==> src/rtl/ysyx_23060072_wb_arbiter_pkg.sv <==
// Shared constants for the writeback arbiter slice.
//   XLEN      : data width
//   REG_AW    : register address width
//   NUM_REGS  : architectural register count
//   CNT_W     : default outstanding-write counter width
//   req_e     : requester encoding used by the round-robin pointer
package ysyx_23060072_wb_arbiter_pkg;
  localparam int XLEN     = 32;
  localparam int REG_AW   = 5;
  localparam int NUM_REGS = 32;
  localparam int CNT_W    = 2;

  typedef enum logic {
    REQ_EXU = 1'b0,
    REQ_LSU = 1'b1
  } req_e;
endpackage

==> src/rtl/ysyx_23060072_wb_scoreboard.sv <==
// Per-register outstanding-write scoreboard.
//   clk, rst_n              : clock, async active-low reset
//   issue_valid_i/rd_i      : decoder dispatch of an rd-writing instruction
//   issue_ready_o           : low when the counter for issue_rd_i is saturated
//   commit_flag_i/addr_i    : registered regfile write (retires one count)
//   rs1_i, rs2_i            : decoder sources
//   hazard_o                : a source still has an uncommitted write
module ysyx_23060072_wb_scoreboard
  import ysyx_23060072_wb_arbiter_pkg::*;
#(
  parameter int REG_AW_P = REG_AW,
  parameter int CNT_W_P  = CNT_W
) (
  input  logic                clk,
  input  logic                rst_n,
  input  logic                issue_valid_i,
  input  logic [REG_AW_P-1:0] issue_rd_i,
  output logic                issue_ready_o,
  input  logic                commit_flag_i,
  input  logic [REG_AW_P-1:0] commit_addr_i,
  input  logic [REG_AW_P-1:0] rs1_i,
  input  logic [REG_AW_P-1:0] rs2_i,
  output logic                hazard_o
);
  localparam int NR = 1 << REG_AW_P;

  logic [CNT_W_P-1:0] cnt [NR];
  logic               issue_fire;
  logic [CNT_W_P-1:0] eff1, eff2;
  logic               bypass1, bypass2;

  assign issue_ready_o = !((issue_rd_i != '0) && (cnt[issue_rd_i] == '1));
  assign issue_fire    = issue_valid_i && issue_ready_o && (issue_rd_i != '0);

  assign cnt[0] = '0;

  for (genvar r = 1; r < NR; r++) begin : g_cnt
    logic               inc, dec;
    logic [CNT_W_P-1:0] cnt_q;

    assign inc    = issue_fire && (issue_rd_i == REG_AW_P'(r));
    assign dec    = commit_flag_i && (commit_addr_i == REG_AW_P'(r));
    assign cnt[r] = cnt_q;

    // Simultaneous issue and commit cancel; a commit at zero is dropped.
    always_ff @(posedge clk or negedge rst_n) begin
      if (!rst_n)                            cnt_q <= '0;
      else if (inc && !dec)                  cnt_q <= cnt_q + CNT_W_P'(1);
      else if (dec && !inc && cnt_q != '0)   cnt_q <= cnt_q - CNT_W_P'(1);
    end

`ifndef SYNTHESIS
    always @(posedge clk) begin
      if (rst_n && dec && !inc)
        assert (cnt_q != '0) else $error("scoreboard underflow on x%0d", r);
    end
`endif
  end

  // The write committing this cycle is visible through the regfile bypass,
  // so it no longer blocks a reader.
  assign bypass1 = commit_flag_i && (commit_addr_i == rs1_i);
  assign bypass2 = commit_flag_i && (commit_addr_i == rs2_i);
  assign eff1    = cnt[rs1_i] - (bypass1 ? CNT_W_P'(1) : CNT_W_P'(0));
  assign eff2    = cnt[rs2_i] - (bypass2 ? CNT_W_P'(1) : CNT_W_P'(0));

  assign hazard_o = ((rs1_i != '0) && (eff1 != '0)) ||
                    ((rs2_i != '0) && (eff2 != '0));
endmodule

==> src/rtl/ysyx_23060072_wb_arbiter.sv <==
// Writeback arbiter: shares the regfile write port between EXU and LSU,
// registers the winning write, and hosts the RAW scoreboard.
//   clk, rst_n                  : clock, async active-low reset
//   issue_*, rs1_i, rs2_i       : decoder dispatch / hazard interface
//   exu_*, lsu_*                : writeback requesters (valid/ready)
//   wb_flag_o/reg_addr_o/wdata_o: registered regfile write port
// Build option: YSYX_23060072_WB_RR_EN selects two-way round-robin;
// otherwise LSU has fixed priority over EXU.
module ysyx_23060072_wb_arbiter
  import ysyx_23060072_wb_arbiter_pkg::*;
#(
  parameter int XLEN_P   = XLEN,
  parameter int REG_AW_P = REG_AW,
  parameter int CNT_W_P  = CNT_W
) (
  input  logic                clk,
  input  logic                rst_n,
  input  logic                issue_valid_i,
  input  logic [REG_AW_P-1:0] issue_rd_i,
  output logic                issue_ready_o,
  input  logic [REG_AW_P-1:0] rs1_i,
  input  logic [REG_AW_P-1:0] rs2_i,
  output logic                hazard_o,
  input  logic                exu_valid_i,
  input  logic [REG_AW_P-1:0] exu_rd_i,
  input  logic [XLEN_P-1:0]   exu_data_i,
  output logic                exu_ready_o,
  input  logic                lsu_valid_i,
  input  logic [REG_AW_P-1:0] lsu_rd_i,
  input  logic [XLEN_P-1:0]   lsu_data_i,
  output logic                lsu_ready_o,
  output logic                wb_flag_o,
  output logic [REG_AW_P-1:0] wb_reg_addr_o,
  output logic [XLEN_P-1:0]   wb_wdata_o
);
  logic                gnt_lsu, gnt_exu, hs;
  logic [REG_AW_P-1:0] sel_rd;
  logic [XLEN_P-1:0]   sel_data;

`ifdef YSYX_23060072_WB_RR_EN
  // ptr names the requester that wins the next collision.
  req_e ptr;
  assign gnt_lsu = lsu_valid_i && (!exu_valid_i || ptr == REQ_LSU);

  always_ff @(posedge clk or negedge rst_n) begin
    if (!rst_n)  ptr <= REQ_EXU;
    else if (hs) ptr <= gnt_lsu ? REQ_EXU : REQ_LSU;
  end
`else
  assign gnt_lsu = lsu_valid_i;
`endif

  assign gnt_exu     = exu_valid_i && !gnt_lsu;
  assign hs          = gnt_lsu || gnt_exu;
  assign lsu_ready_o = gnt_lsu;
  assign exu_ready_o = gnt_exu;
  assign sel_rd      = gnt_lsu ? lsu_rd_i   : exu_rd_i;
  assign sel_data    = gnt_lsu ? lsu_data_i : exu_data_i;

  // x0 writes are accepted but never raise the write enable.
  always_ff @(posedge clk or negedge rst_n) begin
    if (!rst_n) begin
      wb_flag_o     <= 1'b0;
      wb_reg_addr_o <= '0;
      wb_wdata_o    <= '0;
    end else begin
      wb_flag_o <= hs && (sel_rd != '0);
      if (hs) begin
        wb_reg_addr_o <= sel_rd;
        wb_wdata_o    <= sel_data;
      end
    end
  end

  ysyx_23060072_wb_scoreboard #(
    .REG_AW_P (REG_AW_P),
    .CNT_W_P  (CNT_W_P)
  ) u_sb (
    .clk           (clk),
    .rst_n         (rst_n),
    .issue_valid_i (issue_valid_i),
    .issue_rd_i    (issue_rd_i),
    .issue_ready_o (issue_ready_o),
    .commit_flag_i (wb_flag_o),
    .commit_addr_i (wb_reg_addr_o),
    .rs1_i         (rs1_i),
    .rs2_i         (rs2_i),
    .hazard_o      (hazard_o)
  );
endmodule

==> config.mk <==
export PLATFORM = asap7
export DESIGN_NAME = ysyx_23060072_wb_arbiter
export DESIGN_NICKNAME = d
export VERILOG_FILES = /design/src/rtl/ysyx_23060072_wb_arbiter_pkg.sv /design/src/rtl/ysyx_23060072_wb_scoreboard.sv /design/src/rtl/ysyx_23060072_wb_arbiter.sv
export SDC_FILE = /design/constraint.sdc
export NUM_CORES = 1
export LEC_CHECK = 0
export BUFFER_PORTS_ARGS = -buffer_cell BUFx2_ASAP7_75t_R
export CORE_MARGIN = 0.5
export CORE_UTILIZATION = 45
export CORNER = TC
export DETAILED_ROUTE_END_ITERATION = 8
export GPL_TIMING_DRIVEN = 0
export PLACE_DENSITY = 0.76
export SYNTH_ARGS = -nofsm -noshare
export SYNTH_HDL_FRONTEND = slang
export SYNTH_SLANG_ARGS = --single-unit
==> constraint.sdc <==
# times in ps, capacitances in fF
create_clock -name clk -period 370 [get_ports clk]
set_input_delay 0 -clock clk [delete_from_list [all_inputs] [get_ports clk]]
set_output_delay 0 -clock clk [all_outputs]
set_load 2 [all_outputs]
==> asap7_excerpts/config.mk <==
# Some lines of asap7/config.mk
# The design's config.mk overrides what is set with ?=.
export DONT_USE_CELLS          = *x1p*_ASAP7* *xp*_ASAP7*
export DONT_USE_CELLS          += SDF* ICG*
export PLACE_DENSITY ?= 0.60
export MIN_ROUTING_LAYER       ?= M2
export MIN_CLK_ROUTING_LAYER   ?= M4
export MAX_ROUTING_LAYER       ?= M7
==> asap7_excerpts/tech.lef <==
# Some lines of asap7/lef/asap7_tech_1x_201209.lef
LAYER M1
  TYPE ROUTING ;
  DIRECTION VERTICAL ;
  PITCH 0.036 ;
  WIDTH 0.018 ;
END M1
LAYER M2
  TYPE ROUTING ;
  DIRECTION HORIZONTAL ;
  WIDTH 0.018 ;
  PITCH 0.045 0.036 ;
END M2
LAYER M3
  TYPE ROUTING ;
  DIRECTION VERTICAL ;
  PITCH 0.036 ;
  WIDTH 0.018 ;
END M3
LAYER M4
  TYPE ROUTING ;
  DIRECTION HORIZONTAL ;
  PITCH 0.048 ;
  WIDTH 0.024 ;
END M4
LAYER M5
  TYPE ROUTING ;
  DIRECTION VERTICAL ;
  PITCH 0.048 ;
  WIDTH 0.024 ;
END M5
LAYER M6
  TYPE ROUTING ;
  DIRECTION HORIZONTAL ;
  PITCH 0.064 ;
  WIDTH 0.032 ;
END M6
LAYER M7
  TYPE ROUTING ;
  DIRECTION VERTICAL ;
  PITCH 0.064 ;
  WIDTH 0.032 ;
  TYPE ROUTING ;
  DIRECTION VERTICAL ;
END M7
# Some lines of asap7/lef/asap7sc7p5t_28_R_1x_220121a.lef
SITE asap7sc7p5t
  CLASS CORE ;
  SIZE 0.054 BY 0.270 ;
END asap7sc7p5t
==> asap7_excerpts/setRC.tcl <==
# Some lines of asap7/setRC.tcl
# kohm/um and fF/um, for estimates until the routed wires are extracted.
set_layer_rc -layer M2 -resistance 4.62311E-02 -capacitance 1.84542E-01
set_layer_rc -layer M3 -resistance 3.63251E-02 -capacitance 1.53955E-01
set_layer_rc -layer M4 -resistance 2.03083E-02 -capacitance 1.89434E-01
set_layer_rc -layer M5 -resistance 1.93005E-02 -capacitance 1.71593E-01
set_layer_rc -layer M6 -resistance 1.18619E-02 -capacitance 1.76146E-01
set_layer_rc -layer M7 -resistance 1.25311E-02 -capacitance 1.47030E-01
set_wire_rc -signal -resistance 3.23151E-02 -capacitance 1.73323E-01
set_wire_rc -clock -resistance 5.13971E-02 -capacitance 1.44549E-01
==> asap7_excerpts/cells.lib <==
/* An excerpt, not the whole library; the values are those that the flow read. It holds, for a
   selection of cell families, the type with the most instances after synthesis of run 1. Some cells
   of the worst setup path after layout of run 1 are included. Some of that path's arcs have their
   delay table, in full. Of an arc's conditions, only those that set its delay on the path are kept.
   All files have the units and conditions of the first. Other cells, attributes and tables are
   omitted. */
/* asap7/lib/NLDM/asap7sc7p5t_INVBUF_RVT_TT_nldm_220122.lib.gz */
library (asap7sc7p5t_INVBUF_RVT_TT_nldm_211120) {
  delay_model : table_lookup;
  capacitive_load_unit (1,ff);
  leakage_power_unit : "1pW";
  time_unit : "1ps";
  voltage_unit : "1V";
  input_threshold_pct_fall : 50;
  input_threshold_pct_rise : 50;
  nom_temperature : 25;
  nom_voltage : 0.7;
  output_threshold_pct_fall : 50;
  output_threshold_pct_rise : 50;
  slew_lower_threshold_pct_fall : 10;
  slew_lower_threshold_pct_rise : 10;
  slew_upper_threshold_pct_fall : 90;
  slew_upper_threshold_pct_rise : 90;
  operating_conditions (PVT_0P7V_25C) {
    process : 1;
    temperature : 25;
    voltage : 0.7;
  }
  cell (INVx1_ASAP7_75t_R) {
    area : 0.04374;
    leakage_power () {
      value : 51.1588;
    }
    pin (Y) {
      direction : output;
      function : "!A";
    }
    pin (A) {
      direction : input;
      capacitance : 0.619928;
    }
  }
}
/* asap7/lib/NLDM/asap7sc7p5t_OA_RVT_TT_nldm_211120.lib.gz */
library (asap7sc7p5t_OA_RVT_TT_nldm_211120) {
  lu_table_template (delay_template_7x7_x1) {
    variable_1 : input_net_transition;
    variable_2 : total_output_net_capacitance;
  }
  cell (OA31x2_ASAP7_75t_R) {
    area : 0.2187;
    pin (Y) {
      direction : output;
      function : "(A1 * B1) + (A2 * B1) + (A3 * B1)";
      timing () {
        related_pin : "B1";
        timing_sense : positive_unate;
        timing_type : combinational;
        when : "(A1 * !A2 * !A3)";
        cell_fall (delay_template_7x7_x1) {
          index_1 ("5, 10, 20, 40, 80, 160, 320");
          index_2 ("1.44, 2.88, 5.76, 11.52, 23.04, 46.08, 92.16");
          values ( \
            "26.5184, 30.6607, 37.0893, 47.7973, 67.172, 104.78, 179.658", \
            "28.1482, 32.2877, 38.7167, 49.4156, 68.7913, 106.415, 181.293", \
            "31.9345, 36.0596, 42.4927, 53.1991, 72.5896, 110.209, 185.09", \
            "39.3241, 43.4521, 49.8757, 60.4876, 79.8991, 117.528, 192.416", \
            "51.4608, 55.9116, 62.5853, 73.5494, 93.0383, 130.671, 205.549", \
            "68.6239, 73.6276, 81.0637, 92.6481, 112.58, 150.278, 225.16", \
            "92.5154, 98.2587, 106.697, 119.25, 140.024, 177.925, 252.845" \
          );
        }
      }
    }
    pin (A1) {
      direction : input;
      capacitance : 0.881756;
    }
    pin (A2) {
      direction : input;
      capacitance : 0.886317;
    }
    pin (A3) {
      direction : input;
      capacitance : 1.06364;
    }
    pin (B1) {
      direction : input;
      capacitance : 0.5018;
    }
  }
}
/* asap7/lib/NLDM/asap7sc7p5t_SEQ_RVT_TT_nldm_220123.lib */
library (asap7sc7p5t_SEQ_RVT_TT_nldm_220123) {
  cell (DFFASRHQNx1_ASAP7_75t_R) {
    area : 0.37908;
    leakage_power () {
      value : 288.555;
    }
    pin (QN) {
      direction : output;
      function : "IQN";
    }
    pin (CLK) {
      direction : input;
      capacitance : 0.462899;
    }
    pin (D) {
      direction : input;
      capacitance : 0.561679;
    }
    pin (RESETN) {
      direction : input;
      capacitance : 0.73979;
    }
    pin (SETN) {
      direction : input;
      capacitance : 1.07945;
    }
    ff (IQN,IQNN) {
      clear : "!SETN";
      clocked_on : "CLK";
      next_state : "!D";
      preset : "!RESETN";
    }
  }
}
/* asap7/lib/NLDM/asap7sc7p5t_SIMPLE_RVT_TT_nldm_211120.lib.gz */
library (asap7sc7p5t_SIMPLE_RVT_TT_nldm_211120) {
  lu_table_template (delay_template_7x7_x1) {
    variable_1 : input_net_transition;
    variable_2 : total_output_net_capacitance;
  }
  cell (AND2x2_ASAP7_75t_R) {
    area : 0.08748;
    leakage_power () {
      value : 149.786;
    }
    pin (Y) {
      direction : output;
      function : "(A * B)";
      timing () {
        related_pin : "A";
        timing_sense : positive_unate;
        timing_type : combinational;
        cell_fall (delay_template_7x7_x1) {
          index_1 ("5, 10, 20, 40, 80, 160, 320");
          index_2 ("1.44, 2.88, 5.76, 11.52, 23.04, 46.08, 92.16");
          values ( \
            "19.9919, 23.1239, 28.4419, 38.1415, 57.0317, 94.551, 169.473", \
            "21.725, 24.9537, 30.1952, 40.002, 58.8645, 96.4032, 171.287", \
            "25.4196, 28.5315, 33.8085, 43.554, 62.4467, 99.9708, 174.893", \
            "32.0602, 35.2617, 40.5906, 50.3558, 69.2527, 106.786, 181.715", \
            "42.0096, 45.4473, 51.0381, 60.9304, 79.8153, 117.313, 192.227", \
            "56.0245, 59.8294, 65.762, 75.786, 94.7709, 132.358, 207.182", \
            "75.3548, 79.7091, 86.2756, 96.7841, 115.751, 153.2, 228.1" \
          );
        }
      }
    }
    pin (A) {
      direction : input;
      capacitance : 0.483326;
    }
    pin (B) {
      direction : input;
      capacitance : 0.526322;
    }
  }
}
Use of the excerpt's cells after synthesis of run 1 --
Instances and area:
- INVx1 | number 110, area 4.811 um^2
- DFFASRHQNx1 | number 100, area 37.908 um^2
- AND2x2 | number 97, area 8.486 um^2
- OA31x2 | number 1, area 0.219 um^2
- types not in the excerpt (36) | number 737, area 75.801 um^2
- all cells | number 1045, area 127.225 um^2

Slew, load and delay along the final worst setup path of run 1 --
With extracted wires. A load is pins plus wire; the timer also models wire resistance, so a delay can differ from the table's value at that load.
Launch: kind register to output, launch clock arrival 72.8 ps
Arc by arc:
- DFFASRHQNx1 | pins CLK to QN, edges rise to fall, wire delay to the input 0.0 ps, slew at the input 38.6 ps, fanout 1, load capacitance 1.25 fF, cell delay 66.9 ps, arrival at the output 139.7 ps
- BUFx6f | pins A to Y, edges fall to fall, wire delay to the input 0.1 ps, slew at the input 25.9 ps, fanout 6, load capacitance 5.40 fF, cell delay 24.6 ps, arrival at the output 164.5 ps
- AND2x2 | pins A to Y, edges fall to fall, wire delay to the input 1.1 ps, slew at the input 12.1 ps, fanout 1, load capacitance 0.64 fF, cell delay 20.7 ps, arrival at the output 186.2 ps
- AO21x1 | pins B to Y, edges fall to fall, wire delay to the input 0.0 ps, slew at the input 7.4 ps, fanout 1, load capacitance 0.56 fF, cell delay 20.7 ps, arrival at the output 207.0 ps
- OA211x2 | pins A2 to Y, edges fall to fall, wire delay to the input 0.0 ps, slew at the input 9.3 ps, fanout 1, load capacitance 0.87 fF, cell delay 31.1 ps, arrival at the output 238.2 ps
- AO221x1 | pins B1 to Y, edges fall to fall, wire delay to the input 0.1 ps, slew at the input 13.4 ps, fanout 1, load capacitance 1.01 fF, cell delay 30.5 ps, arrival at the output 268.7 ps
- OA31x2 | pins B1 to Y, edges fall to fall, wire delay to the input 0.1 ps, slew at the input 14.2 ps, fanout 1, load capacitance 1.49 fF, cell delay 29.8 ps, arrival at the output 298.7 ps
- XNOR2x2 | pins B to Y, edges fall to fall, wire delay to the input 0.2 ps, slew at the input 13.5 ps, fanout 1, load capacitance 0.62 fF, cell delay 26.2 ps, arrival at the output 325.1 ps
- AO21x1 | pins B to Y, edges fall to fall, wire delay to the input 0.0 ps, slew at the input 9.1 ps, fanout 1, load capacitance 0.62 fF, cell delay 21.4 ps, arrival at the output 346.5 ps
- AO22x2 | pins B1 to Y, edges fall to fall, wire delay to the input 0.0 ps, slew at the input 9.1 ps, fanout 1, load capacitance 2.41 fF, cell delay 29.4 ps, arrival at the output 375.9 ps
- BUFx6f | pins A to Y, edges fall to fall, wire delay to the input 0.8 ps, slew at the input 15.6 ps, fanout 1, load capacitance 2.17 fF, cell delay 19.1 ps, arrival at the output 395.8 ps
At the end point: arrival 396.0 ps, data required time 370.0 ps, slack -26.0 ps

==> results of run 1 <==
==> per-layer routing <==
layer	GRT usage, %	part of all wire [%]	vias to the layer above
M2	32.3	32	6538
M7	0	0	-
M1	-	-	4497
M4	5.70	17	110
M5	2.50	2.2	0
M3	30.0	49	1198
M6	0	0	0
==> cell usage after synthesis, drive strengths merged (2+ instances only) <==
master     number
AND2           97
AND5            6
INV           111
OR4            11
XOR2           27
AND3           34
OA22            9
OR5             3
OAI22           2
AND4           11
OAI21          40
NAND2          97
OR2             9
AO32            2
BUF            66
XNOR2           5
AO221           9
NOR2           54
OA33            3
OA21           69
OR3            86
AO21           79
AO211          14
NOR3            2
AOI21          20
DFFASRHQN     100
OA211          74
==> power groups by stage <==
stage | clock [mW] | sequential (mW) | combinational (mW)
finish | 0.205 | 0.453 | 0.745
global route | 0.215 | 0.456 | 0.771
CTS | 0.206 | 0.453 | 0.656
detailed placement | 0 | 0.480 | 0.547
global placement | 0 | 0.481 | 0.538
floorplan | 0 | 0.463 | 0.451
==> registers in the layout (all words and copies together) (netlist names) <==
signal            flops
wb_flag_o             1
wb_wdata_o           32
u_sb.g_cnt.cnt_q     62
wb_reg_addr_o         5
==> what timing repair did <==
| action | in CTS | in global routing |
|---|---|---|
| pin swaps | 4 | 30 |
| endpoints found under the setup margin | 17 | 18 |
| gates resized for setup | 15 | 15 |
| cloned | 0 | 2 |
| setup buffers | 29 | 33 |
| hold endpoints to repair | 138 | 0 |
| hold buffers | 185 | 0 |
==> worst max-delay path: stages (launching register included) <==
cell and delay (ps):
DFFASRHQNx1 67, BUFx6f 25, AND2x2 21, AO21x1 21
OA211x2 31, AO221x1 30, OA31x2 30, XNOR2x2 26
AO21x1 21, AO22x2 29, BUFx6f 19
==> cell families after synthesis <==
kind of cell | count (synthesis)
and+or+nand+nor | 411
AOI/OAI and AO/OA | 324
xor gates and xnor gates | 32
other | 1
DFF | 100
buffers and inverters | 177
==> final timing paths <==
| kind | start | end |
|---|---|---|
| setup / recovery | u_sb.g_cnt[5].cnt_q[0] | hazard_o |
| hold / removal | rst_n | u_sb.g_cnt[6].cnt_q[0] |
| setup reg to reg | u_sb.g_cnt[15].cnt_q[0] | u_sb.g_cnt[10].cnt_q[0] |
| hold reg to reg | u_sb.g_cnt[13].cnt_q[0] | u_sb.g_cnt[13].cnt_q[1] |
| max in group asynchronous | rst_n | u_sb.g_cnt[22].cnt_q[0] |
| min in group clk | exu_data_i[26] | wb_wdata_o[26] |
==> cell type report <==
class / count / area [um^2] / area share [%]
multi-input combinational: 767 / 79.1 / 47.0
sequential: 100 / 37.9 / 22.5
timing repair buffer: 383 / 29.8 / 17.7
buffer: 66 / 5.95 / 3.53
inverter: 111 / 4.87 / 2.89
tie: 100 / 4.37 / 2.60
tap: 124 / 3.62 / 2.15
clock inverter: 7 / 1.88 / 1.12
clock buffer: 9 / 0.919 / 0.545
==> stage by stage <==
| stage | total power [mW] | TNS, ps |
|---|---|---|
| finish | 1.40 | -172 |
| global route | 1.44 | -289 |
| CTS | 1.32 | -26.4 |
| detailed placement | 1.03 | -26.9 |
| global placement | 1.02 | -18.8 |
| floorplan | 0.914 | 0 |
==> run summary, run 1 <==
wl on M2: 1.23 mm
commonest non-fill, non-tap cell in the layout: BUFx2
crit share post-route: 107%
Comb pwr share: 53.1%
global-route wire length before repair: 5.80 mm
M4 WL: 647 um
commonest non-fill, non-tap cells in the layout: BUFx2 (365), INVx1 (110), DFFASRHQNx1 (100), TIEHIx1 (100), NAND2x1 (97)
clock power share: 14.6%
slew margin rel.: 58.3%
P_int: 0.852 mW
CP endpoint kind: output pin
Core Area: 280 um^2
critical path type: reg2out
final hold violations: 0
H-tree Lvls: 3
M3 WL: 1.90 mm
R2R Setup Slk: -14 ps
post-synthesis simple-gate area fraction: 28.9%
P per Cell Area: 8330 nW/um^2
routability cong.: 0.669
HPWL Detailed: 2.59 mm
die outline width: 17.8 um
Sw Pwr: 0.551 mW
RSZ-0062 raised after global routing: yes
vias in the first global route: 11.1k
Adder-Cell Fraction of Synth Area: 0%
failing checks: setup timing
Setup WS pre-CTS: -5.85 ps
fillers: 1383
Synthesis Warnings: 1
Placement Cell Area: 146 um^2
Final Worst Setup Slack: -26.0 ps
Synth area leaders: DFFASRHQNx1 (30%), OA211x2 (6.8%), AND2x2 (6.7%), NAND2x1 (6.7%), OR3x1 (5.8%)
sequential fraction of the synthesis area: 29.8%
status: complete, but fails checks
Final Cell Area: 169 um^2
floorplan row count: 62
vias: 12.3k
Final setup viols: 18
post-synth top area share: 29.8%
area delta synth->final: 32.4%
cell count after synthesis: 1045
Tot GR Track Use: 14.4%
Switching Share: 39.3%
Max Buffers Root-to-Sink: 2
worst reg-to-reg path cell count: 11
clk_skew: 7.02 ps
XOR/XNOR Fraction of Synth Area: 4.03%
DR iter-0 viols: 368
Synth Register Bits: 100
Clk pin slew, worst setup/hold paths: 39 ps
Detail Route Antenna Nets: 0
first-pass detailed-route iteration total: 4
routed wire length: 3.86 mm
Max Freq: 2.53 GHz
CTS tree: built
Max IR drop VDD: 0.00231 V
worst hold slack: 0.694 ps
Seq pwr share: 32.3%
Yosys top cell by area: DFFASRHQNx1
clock root buffer: BUFx4
Synth cell types: 40
Pleak: 136 nW
DRC viols: 0
ys flop type: DFFASRHQNx1
pin count of the biggest net entering global routing: 46
Initial Util: 45.4%
synthesized cell area: 127 um^2
via/cell ratio: 7.40
placed cell count: 1402
fin util: 60.1%
die area: 317 um^2
Die Y: 17.8 um
gr ovfl total: 0
Slew @ Worst Pin: 133 ps
CTS Sinks: 100
share of cells above drive strength 1: 51.0%
Final Slew Violations: 0
ys async rst share: 100%
Mapped Avg Cell Area: 0.122 um^2
TritonCTS Buffers: 9
Data arrival, critical path: 396 ps
CP Max Fanout: 6
wire per inst: 2.32 um
Worst-Skew Late Latency: 73 ps
Tmin final: 396 ps
IO Count: 136
Final Net Count: 1632
largest family of logic cells by synthesized area: compound AO/OA/AOI/OAI gates
hold crit path type: in2async
# Max-Cap Violations: 0
I/O Buffers: 132
final std cells w/o fill: 1667
Crit path required time: 370 ps
Compound-Gate Fraction of Synth Area: 29.1%
Ant. Diodes: 0
Startpoint Class: register
(Power assumes the default switching activity.)
==> run 2: changes to the inputs <==
Settings changed: BUFFER_PORTS_ARGS -buffer_cell BUFx2_ASAP7_75t_R to not set, DONT_BUFFER_PORTS set to 1, PLACE_DENSITY 0.76 to 0.71.
==> run summary, run 2 (synthesis gave the netlist of run 1 again) <==
CP delay by family, top: compound AO/OA/AOI/OAI gates
worst path cell trace: BUFx6f, BUFx3, NAND2x1, OA211x2, OA33x2, AND2x4, AO21x1, BUFx6f, OR3x2, XOR2x2, OA22x2
critical path type: reg2reg
I/O Buffers: 0
HPWL Detailed: 2.50 mm
grt M3 use: 29.6%
Multi-input gate area: 79.2 um^2
failing checks: setup timing
final std cells w/o fill: 1565
share of cells above drive strength 1: 47.4%
first-pass detailed-route iteration total: 7
area delta synth->final: 25.8%
hold crit path type: in2async
DRC viols: 0
Final setup viols: 12
Max Freq: 2.63 GHz
placed cell count: 1268
clk_skew: 7.35 ps
Slew @ Worst Pin: 219 ps
H-tree Lvls: 3
CP max stage cell: DFFASRHQNx1
Die Y: 17.8 um
pin count of the biggest net entering global routing: 101
final hold violations: 0
M3 WL: 1.88 mm
commonest non-fill, non-tap cells in the layout: BUFx2 (290), INVx1 (109), DFFASRHQNx1 (100), TIEHIx1 (100), NAND2x1 (97)
FF/Latch Area: 37.9 um^2
P per Cell Area: 8290 nW/um^2
Final Net Count: 1530
M4 usage: 4.96%
# Max-Cap Violations: 0
worst hold slack: 0.135 ps
wl on M2: 1.27 mm
most used routing layer: M2
fin util: 57.1%
CP endpoint kind: register
CP Buf/Inv Count: 3
DR iter-0 viols: 315
crit share post-route: 103%
IO Count: 136
CTS Sinks: 100
max reg flops: 62
CP most frequent cell: BUFx6f
Tmin final: 380 ps
wire per inst: 2.43 um
Final Slew Violations: 0
Tot GR Track Use: 14.3%
Final Worst Setup Slack: -10.2 ps
Worst-Skew Late Latency: 74 ps
status: complete, but fails checks
Core Area: 280 um^2
Max IR drop VDD: 0.00255 V
gr ovfl total: 0
top flop regs: u_sb.g_cnt.cnt_q: 62 flops, wb_wdata_o: 32 flops, wb_reg_addr_o: 5 flops
Max Buffers Root-to-Sink: 2
Power Total: 1.33 mW
Startpoint Class: register
Detail Route Antenna Nets: 0
commonest non-fill, non-tap cell in the layout: BUFx2
Fin Setup TNS: -70.8 ps
routability cong.: 0.669
CTS tree: built
Pleak: 127 nW
Crit path required time: 427 ps
Clk pin slew, worst setup/hold paths: 37 ps
max incr delay on CP: 66 ps
Most flops, register: u_sb.g_cnt.cnt_q
Initial Util: 45.4%
RSZ-0062 raised after global routing: yes
routed wire length: 3.80 mm
Ant. Diodes: 0
Data arrival, critical path: 438 ps
CP Max Fanout: 6
vias in the first global route: 10.5k
die outline width: 17.8 um
M4 WL: 570 um
via/cell ratio: 7.52
die area: 317 um^2
fillers: 1419
clock root buffer: BUFx4
TritonCTS Buffers: 9
floorplan row count: 62
M2 usage: 32.2%
slew margin rel.: 31.5%
vias: 11.8k
global-route wire length before repair: 5.66 mm
run 2: changes by cell type in the layout (fill, tap and decap cells not counted), moves of 2 or more:
cell and change:
BUFx2 -75, BUFx8 +2, OR3x1 +3, OR3x2 -3, BUFx3 -27
run 2: metal layers:
| metal | vias up | part of all wire, % |
|---|---|---|
| M7 | - | 0 |
| M6 | 0 | 0 |
| M5 | 0 | 2.1 |
| M4 | 81 | 15 |
| M3 | 1045 | 50 |
| M2 | 6342 | 33 |
| M1 | 4293 | - |
run 2: through the flow:
step                      instance area, um^2  setup WS [ps]
after floorplan                           132           12.1
after global placement                    135          -7.15
after detailed placement                  135          -8.80
after CTS                                 159          -8.61
after global routing                      160          -17.7
final                                     160          -10.2
run 2: final timing paths:
| check | startpoint | cells after the start | endpoint | slack, ps |
|---|---|---|---|---|
| setup reg to reg | u_sb.g_cnt[5].cnt_q[0] | 11 | u_sb.g_cnt[11].cnt_q[0] | -10 |
| max in group asynchronous | rst_n | 5 | wb_wdata_o[9] | 296 |
| setup / recovery | u_sb.g_cnt[5].cnt_q[0] | 11 | u_sb.g_cnt[11].cnt_q[0] | -10 |
| hold / removal | rst_n | 5 | u_sb.g_cnt[21].cnt_q[1] | 0.1 |
| min in group clk | issue_rd_i[2] | 5 | u_sb.g_cnt[4].cnt_q[1] | 7 |
| hold reg to reg | u_sb.g_cnt[11].cnt_q[0] | 2 | u_sb.g_cnt[11].cnt_q[1] | 65 |
run 2: repair_timing:
item / 4_1_cts / 5_1_grt
cloned: 0 / 2
hold endpoints to repair: 170 / 0
hold buffers: 242 / 0
setup buffers: 30 / 7
endpoints found under the setup margin: 17 / 19
pin swaps: 12 / 23
run 2: final cells by class:
cell class	instances	share of cell area, %
clock buffer	9	0.574
multi-input combinational	767	49.5
timing repair buffer	281	13.5
sequential	100	23.7
buffer	66	3.72
tie	100	2.73
tap	124	2.26
clock inverter	7	1.02
inverter	111	3.05
run 2: where the power goes:
| part | internal (mW) | total (mW) | switching [mW] | leakage [nW] |
|---|---|---|---|---|
| sequential | 0.382 | 0.454 | 0.0719 | 18.6 |
| clock | 0.0607 | 0.199 | 0.138 | 2.29 |
| combinational | 0.355 | 0.673 | 0.319 | 107 |
run 2: worst min-delay path, delay by kind of cell:
family,cells,cell delay [ps]
buf+inv,5,108
==> run 3: changes to the inputs <==
Settings changed: CORE_UTILIZATION 45 to 55, PLACE_DENSITY 0.71 to 0.83, RECOVER_POWER set to 25.
==> run summary, run 3 (synthesis gave the netlist of run 1 again) <==
CP max stage cell: DFFASRHQNx1
commonest non-fill, non-tap cell in the layout: BUFx2
Final Slew Violations: 101
final hold violations: 0
vias in the first global route: 10.8k
gr ovfl total: 0
I/O Buffers: 0
CP Buf/Inv Count: 1
share of cells above drive strength 1: 47.5%
top flop regs: u_sb.g_cnt.cnt_q: 62 flops, wb_wdata_o: 32 flops, wb_reg_addr_o: 5 flops
commonest non-fill, non-tap cells in the layout: BUFx2 (284), INVx1 (105), DFFASRHQNx1 (100), TIEHIx1 (100)
worst reg-to-reg path cell count: 9
worst hold stages: 5
max reg flops: 62
global-route wire length before repair: 5.70 mm
crit share post-route: 102%
failing checks: slew limit, setup timing
IO Count: 136
DR iter-0 viols: 384
Final Net Count: 1523
WP depth: 8
Data arrival, critical path: 377 ps
R2R Setup Slk: 2 ps
Final Worst Setup Slack: -6.97 ps
Detail Route Antenna Nets: 0
die outline width: 16.2 um
fin util: 69.6%
Max IR drop VDD: 0.00345 V
Tot GR Track Use: 17.2%
Most flops, register: u_sb.g_cnt.cnt_q
pin count of the biggest net entering global routing: 101
CP delay by family, top: compound AO/OA/AOI/OAI gates
Clk pin slew, worst setup/hold paths: 35 ps
vias: 12.1k
Max Buffers Root-to-Sink: 2
CTS Sinks: 100
Pleak: 126 nW
Ant. Diodes: 0
DRC viols: 0
via/cell ratio: 7.81
Crit path required time: 370 ps
routability cong.: 0.648
Worst-Skew Late Latency: 72 ps
Max Freq: 2.65 GHz
P per Cell Area: 8510 nW/um^2
clk_skew: 6.76 ps
CP endpoint kind: output pin
fillers: 1071
status: complete, but fails checks
max incr delay on CP: 85 ps
Core Area: 229 um^2
TritonCTS Buffers: 9
# Max-Cap Violations: 0
Die Y: 16.2 um
critical path type: reg2out
slew margin rel.: -49.6%
routed wire length: 3.79 mm
hold crit path type: in2reg
CP Max Fanout: 5
first-pass detailed-route iteration total: 4
start of the worst register-to-register path: u_sb.g_cnt[13].cnt_q[1]
clock root buffer: BUFx4
wire per inst: 2.45 um
CP most frequent cell: AO21x1
H-tree Lvls: 3
Startpoint Class: register
Slew @ Worst Pin: 479 ps
HPWL Detailed: 2.40 mm
worst path cell trace: INVx1, OA211x2, OR3x1, AO21x1, AO32x1, XOR2x2, AO21x1, AO22x2
Initial Util: 55.7%
Power Total: 1.35 mW
Final setup viols: 1
HP Start: issue_rd_i[3]
CTS tree: built
die area: 263 um^2
area delta synth->final: 25.0%
r2r endpoint: u_sb.g_cnt[15].cnt_q[0]
hold path endpoint: u_sb.g_cnt[16].cnt_q[1]
Fin Setup TNS: -6.97 ps
floorplan row count: 56
RSZ-0062 raised after global routing: yes
Tmin final: 377 ps
[run 3: cell types whose count changed in the layout (fill, tap and decap cells not counted), moves of 2 or more]
cell    change
BUFx3       +3
BUFx6f      -3
BUFx2       -6
OR3x1       -2
OR3x2       +2
BUFx8       -2
INVx2       +4
INVx1       -4
[run 3: per-layer routing]
layer | up-vias | GRT usage [%] | routed length, um
M5 | 8 | 3.98 | 125
M4 | 132 | 7.18 | 679
M2 | 6305 | 38.0 | 1120
M6 | 0 | 0 | 6
M1 | 4279 | - | -
M3 | 1351 | 35.1 | 1850
M7 | - | 0 | 0
[run 3: tightest hold or removal path: stages]
cell and delay, ps:
BUFx2 16, OR2x2 26, OR4x1 24, AO21x1 21, OAI21x1 8
[run 3: what timing repair did]
| item | in CTS | in global routing |
|---|---|---|
| setup buffers | 20 | 19 |
| hold endpoints to repair | 167 | 3 |
| endpoints found under the setup margin | 15 | 19 |
| pin swaps | 10 | 11 |
| hold buffers | 232 | 3 |
[run 3: area by class of cell]
| type | count | area, um^2 | area share (%) |
|---|---|---|---|
| timing repair buffer | 274 | 20.7 | 13.0 |
| buffer | 66 | 5.95 | 3.74 |
| multi-input combinational | 767 | 79.1 | 49.7 |
| clock buffer | 10 | 1.12 | 0.706 |
| clock inverter | 6 | 1.60 | 1.01 |
| inverter | 111 | 4.94 | 3.11 |
| tap | 112 | 3.27 | 2.05 |
| sequential | 100 | 37.9 | 23.8 |
| tie | 100 | 4.37 | 2.75 |
[run 3: worst max path at each step]
stage	from	end
finish	u_sb.g_cnt[6].cnt_q[0]	hazard_o
global route	u_sb.g_cnt[19].cnt_q[0]	hazard_o
CTS	u_sb.g_cnt[19].cnt_q[0]	hazard_o
detailed placement	u_sb.g_cnt[15].cnt_q[1]	u_sb.g_cnt[15].cnt_q[0]
global placement	u_sb.g_cnt[15].cnt_q[1]	u_sb.g_cnt[15].cnt_q[0]
floorplan	u_sb.g_cnt[15].cnt_q[1]	u_sb.g_cnt[10].cnt_q[0]
[run 3: where the power goes]
| group | internal, mW | switching [mW] | leakage [nW] | total [mW] |
|---|---|---|---|---|
| clock network | 0.0710 | 0.137 | 2.53 | 0.208 |
| logic | 0.365 | 0.320 | 105 | 0.686 |
| registers | 0.383 | 0.0763 | 18.6 | 0.460 |
[run 3: per-stage QoR]
stage,instance area (um^2),worst slack [ps],instances,hold slack [ps]
3_5_place_dp,135,-5.77,1256,-17.3
5_1_grt,159,-14.9,1546,1.51
2_1_floorplan,132,12.1,1144,-21.2
6_report,159,-6.97,1546,3.84
3_3_place_gp,135,-3.41,1256,-17.2
4_1_cts,157,-5.83,1524,0.0244
